<file path="src/rtl/arbitrate.sv">
// Round-robin stream arbiter: merges N stb/ack sources into one registered sink port,
// letting a source keep the grant for up to L consecutive beats while it keeps requesting.
module arbitrate #(
    parameter int unsigned W = 8,
    parameter int unsigned N = 4,
    parameter int unsigned L = 1
) (
    input  logic                      clk,
    input  logic                      rst,
    input  logic [N-1:0]              s_stb,
    input  logic [N-1:0][W-1:0]       s_dat,
    output logic [N-1:0]              s_ack,
    output logic                      m_stb,
    output logic [W-1:0]              m_dat,
    input  logic                      m_ack,
    output logic [$clog2(N)-1:0]      m_sel
);

    localparam int unsigned SW = $clog2(N);
    localparam int unsigned CW = $clog2(L) + 1;

    logic          m_stb_q, m_stb_d;
    logic [W-1:0]  m_dat_q, m_dat_d;
    logic [SW-1:0] m_sel_q, m_sel_d;
    logic [SW-1:0] last_q, last_d;
    logic [CW-1:0] cnt_q, cnt_d;

    logic          take;
    logic          locked;
    logic          accept;
    logic          gnt_valid;
    logic [SW-1:0] gnt_idx;
    logic [SW-1:0] start;
    int unsigned   idx;

    assign take   = ~m_stb_q | m_ack;
    assign accept = take & gnt_valid & ~rst;

    // Stay on the locked source while it still requests, otherwise rotate past it.
    always_comb begin
        locked = (cnt_q != '0) && s_stb[last_q];
        if (locked) begin
            start = last_q;
        end else if (last_q == SW'(N - 1)) begin
            start = '0;
        end else begin
            start = last_q + SW'(1);
        end
    end

    // First requester at or after start, wrapping modulo N.
    always_comb begin
        gnt_valid = 1'b0;
        gnt_idx   = '0;
        idx       = 0;
        for (int unsigned k = 0; k < N; k++) begin
            idx = (32'(start) + k) % N;
            if (!gnt_valid && s_stb[SW'(idx)]) begin
                gnt_valid = 1'b1;
                gnt_idx   = SW'(idx);
            end
        end
    end

    always_comb begin
        s_ack = '0;
        if (accept) begin
            s_ack[gnt_idx] = 1'b1;
        end
    end

    always_comb begin
        m_stb_d = m_stb_q;
        m_dat_d = m_dat_q;
        m_sel_d = m_sel_q;
        last_d  = last_q;
        cnt_d   = cnt_q;
        if (take) begin
            m_stb_d = gnt_valid;
            if (gnt_valid) begin
                m_dat_d = s_dat[gnt_idx];
                m_sel_d = gnt_idx;
                last_d  = gnt_idx;
                if (gnt_idx == last_q && cnt_q != '0) begin
                    cnt_d = (32'(cnt_q) + 32'd1 == L) ? '0 : cnt_q + CW'(1);
                end else begin
                    cnt_d = (L == 1) ? '0 : CW'(1);
                end
            end
        end
    end

    always_ff @(posedge clk) begin
        if (rst) begin
            m_stb_q <= 1'b0;
            m_dat_q <= '0;
            m_sel_q <= '0;
            last_q  <= SW'(N - 1);
            cnt_q   <= '0;
        end else begin
            m_stb_q <= m_stb_d;
            m_dat_q <= m_dat_d;
            m_sel_q <= m_sel_d;
            last_q  <= last_d;
            cnt_q   <= cnt_d;
        end
    end

    assign m_stb = m_stb_q;
    assign m_dat = m_dat_q;
    assign m_sel = m_sel_q;

endmodule

</file>
<file path="config.mk">
export PLATFORM = ihp-sg13g2
export DESIGN_NAME = arbitrate
export DESIGN_NICKNAME = d
export VERILOG_FILES = /design/src/rtl/arbitrate.sv
export SDC_FILE = /design/constraint.sdc
export NUM_CORES = 1
export LEC_CHECK = 0
export ABC_CLOCK_PERIOD_IN_PS = 1700
export BUFFER_PORTS_ARGS = -buffer_cell sg13g2_buf_2
export CELL_PAD_IN_SITES_DETAIL_PLACEMENT = 2
export CELL_PAD_IN_SITES_GLOBAL_PLACEMENT = 2
export CORE_MARGIN = 25
export CORE_UTILIZATION = 29
export CTS_BUF_LIST = sg13g2_buf_4
export DETAILED_ROUTE_END_ITERATION = 7
export GPL_TIMING_DRIVEN = 1
export HOLD_SLACK_MARGIN = 0.06
export PLACE_DENSITY_LB_ADDON = 0.1
export REMOVE_ABC_BUFFERS = 1
export SYNTH_ARGS = -nofsm -noshare
export SYNTH_HDL_FRONTEND = slang
export SYNTH_SLANG_ARGS = --single-unit
</file>
<file path="constraint.sdc">
create_clock -name clk -period 1.7 [get_ports clk]
set_clock_uncertainty 0.1 [all_clocks]
set_input_delay 0.085 -clock clk [delete_from_list [all_inputs] [get_ports clk]]
set_output_delay 0.085 -clock clk [all_outputs]
set_load 0.01 [all_outputs]
</file>
==> results.py, run 1 <==
metrics = {
    "global_route": {
        "grt_pass1_vias": 1183,
        "grt_max_degree": 9,
        "busiest_layer": "Metal2",
        "gr-total-overflow": 0,
        "grt_pass1_wl_mm": 8.60,
        "track_usage_pct": 5.02,
        "metal2_usage_pct": 13.2,
        "gr-usage-metal3_pct": 7.52,
        "use_metal4_pct": 0,
        "antenna_found_initial": 0,
    },
    "clock_tree": {
        "cts_tree": "built",
        "cts-resized-gates": 0,
        "path_clk_slew_ps": 60,
        "cts_buffer_depth": 2,
        "cts_hold_buffers": 9,
        "root_buffer": "buf_4",
        "numCtsBuffers": 3,
        "clk_latency_ps": 180,
        "post-cts-setup-buffer-count": 0,
        "h-tree-depth": 1,
        "cts_sinks": 13,
    },
    "placed_design": {
        "dp.cells": 180,
        "pre_cts_slack_ps": 269,
        "gp_congestion": 0.543,
        "place_hpwl_mm": 4.62,
        "port_buffers": 53,
    },
    "timing": {
        "timing.final.crit_share_pct": 90.8,
        "drv_fanout": 0,
        "finalSetupTns_ps": 0,
        "slew_headroom_pct": 91.0,
        "rsz0062_at_grt": "no",
        "period_needed_ps": 1540,
        "hold_violations": 0,
        "setup_ws_ps": 157,
        "maxSlewViolCount": 0,
        "max_freq_ghz": 0.648,
        "worst_pin_slew_ps": 225,
        "setup_viol": 0,
    },
    "job": {
        "maxCapViolCount": 0,
    },
    "setup_path": {
        "reg2reg_slack_ps": 260,
        "cp_data_required_time_ps": 1510,
        "worstSetupPathType": "input pin to output port",
        "cp_data_arrival_time_ps": 1360,
        "critical_path.startpoint_type": "input pin",
        "end_kind": "output port",
        "cp_max_fo": 8,
    },
    "logic_synthesis": {
        "syn-cell-area_um2": 1630,
        "yosys_warnings": 1,
        "synth_top_area_share_pct": 39.0,
        "ys_seq_area_share_pct": 39.0,
        "synth_cell_types": 22,
        "synthCells": 115,
        "syn_avg_cell_area_um2": 14.2,
        "synth_area_leaders": "dfrbpq_1 39%, mux2_1 10%, o21ai_1 7.8%",
        "synth_largest_area_cell": "dfrbpq_1",
        "synth_seq_cells": 13,
    },
    "floorplan": {
        "num_rows": 19,
        "initial_core_util_pct": 30.6,
        "core_area_um2": 5340,
        "fp.dieW_um": 125,
        "io_pins": 54,
        "n_tap_cell": 0,
        "die-area_um2": 15600,
        "fp.dieH_um": 125,
    },
    "pwr": {
        "ir_drop_uv": 14200,
        "p_leak_nw": 192,
        "power.density_nw_per_um2": 350,
    },
    "layout": {
        "diodes": 0,
        "final_common_cell": "buf_2",
        "fin_cells": 193,
        "syn_to_final_growth_pct": 46.1,
        "finalNetCount": 233,
        "drive_above_1_share_pct": 29.5,
        "final_cell_mix": "53 x buf_2, 19 x inv_1, 14 x o21ai_1, 13 x dfrbpq_1, 13 x tiehi",
    },
    "drt": {
        "totalWireLength_mm": 5.75,
        "firstDrtPassIters": 4,
        "drc": 0,
        "ant_nets": 0,
        "drtIter0Drc": 39,
        "vias": 1046,
        "wire_per_inst_um": 29.8,
        "via_per_inst": 5.42,
    },
    "status": {
        "outcome": "finished, final reports clean",
    },
    "hold_path": {
        "hold_class": "input pin to flop",
    },
}
-- report_power, final --
part / switching (mW) / internal [mW]
logic: 0.112 / 0.112
clock network: 0.0775 / 0.0673
registers: 0.0139 / 0.452
total: 0.204 / 0.631
-- critical path, cell delays in order --
cell           delay (ps)
dlygate4sd3_1         350
buf_2                  70
nor2b_1                60
nor2_1                130
buf_1                 210
nand2_1               180
nor3_1                150
buf_2                 130
-- cells in the mapped netlist, drive strengths merged --
master  instances
dfrbpq         13
a21oi           3
and2           10
nor3            2
a221oi          8
nand2           1
and3            2
nand3           2
buf             8
nor2b           6
o21ai          14
mux2            9
a22oi           8
nor2            5
a21o            1
tiehi           1
inv            18
nand2b          2
or2             2
-- sequential cells by signal (all words and copies together), names as in the netlist --
register / flops
m_stb: 1
m_sel: 2
m_dat: 8
last_q: 2
-- per-stage QoR --
stage / hold WS (ps) / total power, mW / area (um^2) / util (%)
final: 64.6 / 0.835 / 2390 / 44.7
after global routing: 70.2 / 0.878 / 2390 / 44.7
after CTS: 62.2 / 0.842 / 2390 / 44.7
after detailed placement: 158 / 0.685 / 2190 / 41.0
after global placement: 150 / 0.678 / 2190 / 41.0
after floorplan: 37.7 / 0.582 / 1650 / -
-- cell families (layout without fill, tap and decap cells) --
kind of cell           after synthesis  count (layout)  synth area share [%]
AOI/OAI and AO/OA                   34              34                  22.6
and+or+nand+nor                     32              32                  17.8
buffers and inverters               26              92                  10.2
DFF                                 13              13                  39.0
muxes                                9               9                  9.99
other                                1              13                 0.444
-- final timing paths --
kind              from       end  cells after the start
max              m_ack  s_ack[2]                      8
min          s_dat[27]  m_dat[3]                      4
max reg2reg  last_q[0]  m_dat[2]                      6
min reg2reg   m_sel[1]  m_sel[1]                      2
-- routing by layer --
layer	wire length, um	up-vias
Metal1	-	548
Metal2	3270	470
Metal3	2400	28
Metal4	76	0
Metal5	0	-
-- layout make-up --
cell class	instances	area, um^2
timing repair buffer	70	686
multi-input combinational	75	824
sequential	13	637
tie	13	94.3
clock buffer	3	43.5
clock inverter	1	5.44
inverter	18	98.0
fill	381	2960
Power figures use the tool's default switching activity.
==> run 2: changes to the inputs <==
--- a/config.mk
+++ b/config.mk
@@ -5,12 +5,13 @@
 export SDC_FILE = /design/constraint.sdc
 export NUM_CORES = 1
 export LEC_CHECK = 0
+export ABC_AREA = 1
 export ABC_CLOCK_PERIOD_IN_PS = 1700
-export BUFFER_PORTS_ARGS = -buffer_cell sg13g2_buf_2
+export BUFFER_PORTS_ARGS = -buffer_cell sg13g2_buf_4
 export CELL_PAD_IN_SITES_DETAIL_PLACEMENT = 2
 export CELL_PAD_IN_SITES_GLOBAL_PLACEMENT = 2
 export CORE_MARGIN = 25
-export CORE_UTILIZATION = 29
+export CORE_UTILIZATION = 31
 export CTS_BUF_LIST = sg13g2_buf_4
 export DETAILED_ROUTE_END_ITERATION = 7
 export GPL_TIMING_DRIVEN = 1
==> run 2 against run 1 <==
Sequential cell count did not move. Sequential share of layout area down 6.3 points. Critical path type is now flop to output port. Worst hold slack gained 32 ps. Critical path depth rose by 6. Wire length grew 16%. Via count up 27%. Highest routed layer unchanged.
==> results.py, run 2 <==
metrics = {
    "logic_synthesis": {
        "netlist_top_cells_count": "33 x nand3_1, 30 x nand2_1, 19 x a21oi_1, 19 x nor2b_1, 16 x inv_1",
        "synthCells": 175,
        "synth_area_leaders": "dfrbpq_1 30%, nand3_1 14%, nand2_1 10%",
        "syn-cell-area_um2": 2090,
        "synth_top_area_share_pct": 30.4,
        "synth_largest_area_cell": "dfrbpq_1",
        "ys_seq_area_share_pct": 30.4,
        "syn_avg_cell_area_um2": 12.0,
        "yosys_warnings": 1,
        "synth-main-ff-cell": "dfrbpq_1",
        "synth_seq_cells": 13,
        "synth_cell_types": 23,
        "post-synth-top-count-cell": "nand3_1",
    },
    "layout": {
        "final_cell_mix": "57 x buf_4, 33 x nand3_1, 28 x nand2_1, 19 x nor2b_1, 19 x a21oi_1",
        "final_util_pct": 48.5,
        "finalNetCount": 302,
        "largest_register_ffs": 8,
        "diodes": 0,
        "syn_to_final_growth_pct": 50.1,
        "drive_above_1_share_pct": 32.4,
        "final_common_cell": "buf_4",
        "stdcell_area_um2": 3140,
    },
    "setup_path": {
        "ff2ff_path_depth": 16,
        "reg2reg_slack_ps": 80,
        "end_kind": "output port",
        "r2r-start": "last_q[0]",
        "critical_path.startpoint_type": "flop",
        "cp_max_fo": 7,
        "cp_data_required_time_ps": 1510,
        "worstSetupPathType": "flop to output port",
        "cp_data_arrival_time_ps": 1440,
        "r2r-end": "m_dat[2]",
    },
    "drt": {
        "wire_per_inst_um": 25.5,
        "topRoutingLayerUsed": "Metal4",
        "drtIter0Drc": 38,
        "vias": 1325,
        "metal4WireLength_um": 80,
        "wl_metal2_mm": 3.68,
        "dr_wl_metal3_mm": 2.92,
        "drc": 0,
        "via_per_inst": 5.06,
        "totalWireLength_mm": 6.69,
        "firstDrtPassIters": 3,
        "ant_nets": 0,
    },
    "clock_tree": {
        "path_clk_slew_ps": 50,
        "h-tree-depth": 1,
        "numCtsBuffers": 3,
        "cts_tree": "built",
        "clk_latency_ps": 180,
        "cts_buffer_depth": 2,
        "root_buffer": "buf_4",
        "cts_sinks": 13,
    },
    "placed_design": {
        "place_hpwl_mm": 5.68,
        "pre_cts_slack_ps": 8.08,
        "gp_congestion": 0.556,
        "port_buffers": 53,
        "dpl_cell_area_um2": 2960,
    },
    "floorplan": {
        "fp.dieH_um": 132,
        "core_area_um2": 6480,
        "initial_core_util_pct": 32.3,
        "num_rows": 21,
        "io_pins": 54,
        "die-area_um2": 17500,
        "fp.dieW_um": 132,
        "n_tap_cell": 0,
    },
    "timing": {
        "timing.final.crit_share_pct": 95.5,
        "max_freq_ghz": 0.616,
        "slew_headroom_pct": 93.6,
        "setup_viol": 0,
        "drv_fanout": 0,
        "maxSlewViolCount": 0,
        "finalSetupTns_ps": 0,
        "hold_violations": 0,
        "setup_ws_ps": 76.8,
        "worst_pin_slew_ps": 162,
        "period_needed_ps": 1620,
    },
    "hold_path": {
        "worstHoldStart": "s_dat[11]",
        "hold_class": "input pin to flop",
        "whs_path_depth": 5,
        "min_to": "m_dat[3]",
    },
    "global_route": {
        "antenna_found_initial": 0,
        "gr-total-overflow": 0,
        "track_usage_pct": 5.18,
        "grt_max_degree": 9,
        "grt_pass1_vias": 1543,
        "grt_pass1_wl_mm": 10.3,
    },
    "status": {
        "outcome": "finished, final reports clean",
    },
    "job": {
        "maxCapViolCount": 0,
    },
}
## run 2: changes by cell type after synthesis, sizes merged, moves of 4 or more
| cell | before | now |
|---|---|---|
| a22oi | 8 | 0 |
| a221oi | 8 | 0 |
| a21oi | 3 | 20 |
| and2 | 10 | 0 |
| o21ai | 14 | 1 |
| nand2b | 2 | 6 |
| nor2b | 6 | 20 |
| mux2 | 9 | 0 |
| nand3 | 2 | 33 |
| nor2 | 5 | 13 |
| nand2 | 1 | 38 |
## run 2: metal layers
metal / vias up / GRT usage, %
Metal5: - / 0
Metal4: 0 / 0.131
Metal3: 8 / 8.43
Metal2: 590 / 12.6
Metal1: 727 / -
## run 2: layout make-up
| class | instances | area, um^2 |
|---|---|---|
| Fill cell | 453 | 3340 |
| Multi-Input combinational cell | 135 | 1220 |
| Timing Repair Buffer | 79 | 1040 |
| Sequential cell | 13 | 639 |
| Inverter | 18 | 105 |
| Tie cell | 13 | 94.3 |
| Clock buffer | 3 | 43.5 |
| Clock inverter | 1 | 5.44 |
## run 2: critical path, stage by stage (launching register included)
cell      delay, ps
dfrbpq_2        250
inv_4            60
nand2_1          40
nand2_1         100
nor2_2          140
nand2_2          90
inv_2            40
nor2_2           40
inv_1            50
nand2_2          60
nand2_2          60
buf_1            80
nand2_1          60
nor2_1           70
buf_4           110
## run 2: worst max-delay path by stage
| stage | start | to | slack, ps |
|---|---|---|---|
| global route | last_q[0] | m_dat[2] | -90 |
| floorplan | last_q[0] | m_dat[1] | 250 |
| CTS | last_q[0] | s_ack[1] | 30 |
| finish | last_q[0] | s_ack[0] | 80 |
| detailed placement | last_q[0] | m_dat[1] | 8 |
| global placement | last_q[0] | m_dat[4] | 140 |
## run 2: repair_timing
item,CTS,global route
hold endpoints to repair,7,0
hold buffers,2,0
pin swaps,1,0
resized for setup,3,10
setup endpoints to repair,6,12
setup buffers,3,3
## run 2: cell families after synthesis
| kind of cell | share of synthesized area [%] |
|---|---|
| buffers and inverters | 11.9 |
| and+or+nand+nor | 46.6 |
| other | 0.347 |
| xor gates and xnor gates | 1.39 |
| AOI/OAI and AO/OA | 9.37 |
| DFF | 30.4 |
## run 2: per-stage QoR
step	hold slack [ps]	cells
4_1_cts	92.8	259
3_5_place_dp	156	250
5_1_grt	109	262
6_report	96.5	262
3_3_place_gp	150	250
2_1_floorplan	37.7	179
Power of run 2 is not shown: default switching activity piles up to over one toggle a cycle in this logic, so the estimate is an artifact.
==> run 3: changes to the inputs <==
--- a/config.mk
+++ b/config.mk
@@ -10,9 +10,11 @@
 export BUFFER_PORTS_ARGS = -buffer_cell sg13g2_buf_4
 export CELL_PAD_IN_SITES_DETAIL_PLACEMENT = 2
 export CELL_PAD_IN_SITES_GLOBAL_PLACEMENT = 2
+export CORE_ASPECT_RATIO = 1.5
 export CORE_MARGIN = 25
 export CORE_UTILIZATION = 31
 export CTS_BUF_LIST = sg13g2_buf_4
+export CTS_CLUSTER_SIZE = 7
 export DETAILED_ROUTE_END_ITERATION = 7
 export GPL_TIMING_DRIVEN = 1
 export HOLD_SLACK_MARGIN = 0.06
==> run 3 against run 2 <==
Worst hold slack better by 4.7 ps. Critical path depth is 4 lower. Global-route usage hardly changed. Cell count is 0.38% higher. Register-to-register slack better by 40 ps. Largest cell class unchanged.
==> results.py, run 3 (synthesis gave the netlist of run 2 again) <==
metrics = {
    "status": {
        "outcome": "finished, final reports clean",
    },
    "clock_tree": {
        "cts_sinks": 13,
        "h-tree-depth": 1,
        "path_clk_slew_ps": 50,
        "numCtsBuffers": 3,
        "cts_buffer_depth": 2,
        "root_buffer": "buf_4",
        "cts_tree": "built",
        "clk_latency_ps": 170,
    },
    "setup_path": {
        "critical_path.startpoint_type": "flop",
        "end_kind": "output port",
        "r2r-start": "last_q[0]",
        "cp_data_required_time_ps": 1510,
        "cp_max_fo": 8,
        "crit_start": "last_q[0]",
        "worstSetupPathType": "flop to output port",
        "cp_data_arrival_time_ps": 1430,
    },
    "timing": {
        "maxSlewViolCount": 0,
        "timing.final.crit_share_pct": 95.1,
        "setup_ws_ps": 84.0,
        "setup_viol": 0,
        "hold_violations": 0,
        "drv_fanout": 0,
        "max_freq_ghz": 0.619,
        "slew_headroom_pct": 92.8,
        "worst_pin_slew_ps": 181,
        "period_needed_ps": 1620,
    },
    "layout": {
        "fin_cells": 263,
        "largest_register_ffs": 8,
        "finalNetCount": 303,
        "final_cell_mix": "56 x buf_4, 33 x nand3_1, 27 x nand2_1, 20 x buf_1",
        "diodes": 0,
        "final_common_cell": "buf_4",
        "syn_to_final_growth_pct": 49.2,
        "drive_above_1_share_pct": 32.3,
    },
    "floorplan": {
        "fp.dieW_um": 117,
        "num_rows": 26,
        "core_area_um2": 6510,
        "fp.dieH_um": 151,
        "die-area_um2": 17600,
        "io_pins": 54,
        "n_tap_cell": 0,
        "initial_core_util_pct": 32.1,
    },
    "drt": {
        "wire_per_inst_um": 25.7,
        "vias": 1316,
        "ant_nets": 0,
        "drc": 0,
        "totalWireLength_mm": 6.76,
        "drtIter0Drc": 42,
        "firstDrtPassIters": 4,
        "via_per_inst": 5.00,
    },
    "hold_path": {
        "worstHoldStart": "s_dat[30]",
        "hold_class": "input pin to flop",
    },
    "job": {
        "maxCapViolCount": 0,
    },
    "global_route": {
        "track_usage_pct": 5.19,
        "grt_pass1_vias": 1468,
        "gr-total-overflow": 0,
        "antenna_found_initial": 0,
        "grt_max_degree": 9,
        "grt_pass1_wl_mm": 10.1,
    },
    "placed_design": {
        "pre_cts_slack_ps": 3.38,
        "port_buffers": 53,
        "dp.cells": 246,
        "gp_congestion": 0.579,
        "place_hpwl_mm": 5.85,
    },
}
==> run 3: cell types whose count changed in the layout (fill, tap and decap cells not counted) <==
cell / delta
buf_8: -2
nand2_1: -1
nand2_2: +1
buf_4: -1
buf_2: +1
nor3_1: -1
nor3_2: +1
buf_1: +3
==> run 3: final timing paths <==
check                  end  slack [ps]  cells after the start
setup / recovery  s_ack[3]          80                     10
hold / removal    m_dat[6]         100                      4
setup reg to reg  m_dat[7]         120                     13
hold reg to reg   m_sel[1]         220                      2
==> run 3: area by class of cell <==
cell class	instances	area (um^2)
Fill cell	486	3390
Sequential cell	13	639
Inverter	18	105
Clock inverter	1	5.44
Clock buffer	3	43.5
Tie cell	13	94.3
Multi-Input combinational cell	135	1230
Timing Repair Buffer	80	1010
==> run 3: what timing repair did <==
| item | CTS | global route |
|---|---|---|
| endpoints found under the hold margin | 6 | 0 |
| setup endpoints to repair | 4 | 12 |
| setup buffers | 0 | 11 |
| pin swaps | 0 | 2 |
| hold buffers | 2 | 0 |
| resized for setup | 2 | 10 |
==> run 3: through the flow <==
step	util, %	area (um^2)	hold WS [ps]	setup TNS (ps)
after floorplan	-	2040	37.7	0
after detailed placement	44.7	2910	143	0
after CTS	46.1	3000	93.3	0
final	47.9	3120	101	0
after global routing	47.9	3120	118	-165
after global placement	44.7	2910	141	0
==> run 3: worst max-delay path: stages (launching register included) <==
cell	delay, ps
dfrbpq_2	250
buf_8	110
xor2_1	100
nor2_1	60
nor2_2	70
nand2_2	100
nand3_1	70
nand2_2	130
buf_2	120
nor3_1	120
buf_4	130
==> run 3: routing by layer <==
layer	track usage, %	up-vias	wire [um]
Metal5	0	-	0
Metal1	-	733	-
Metal2	14.4	571	4050
Metal3	7.26	12	2650
Metal4	0.0825	0	62
Power of run 3 is left out for the same reason.
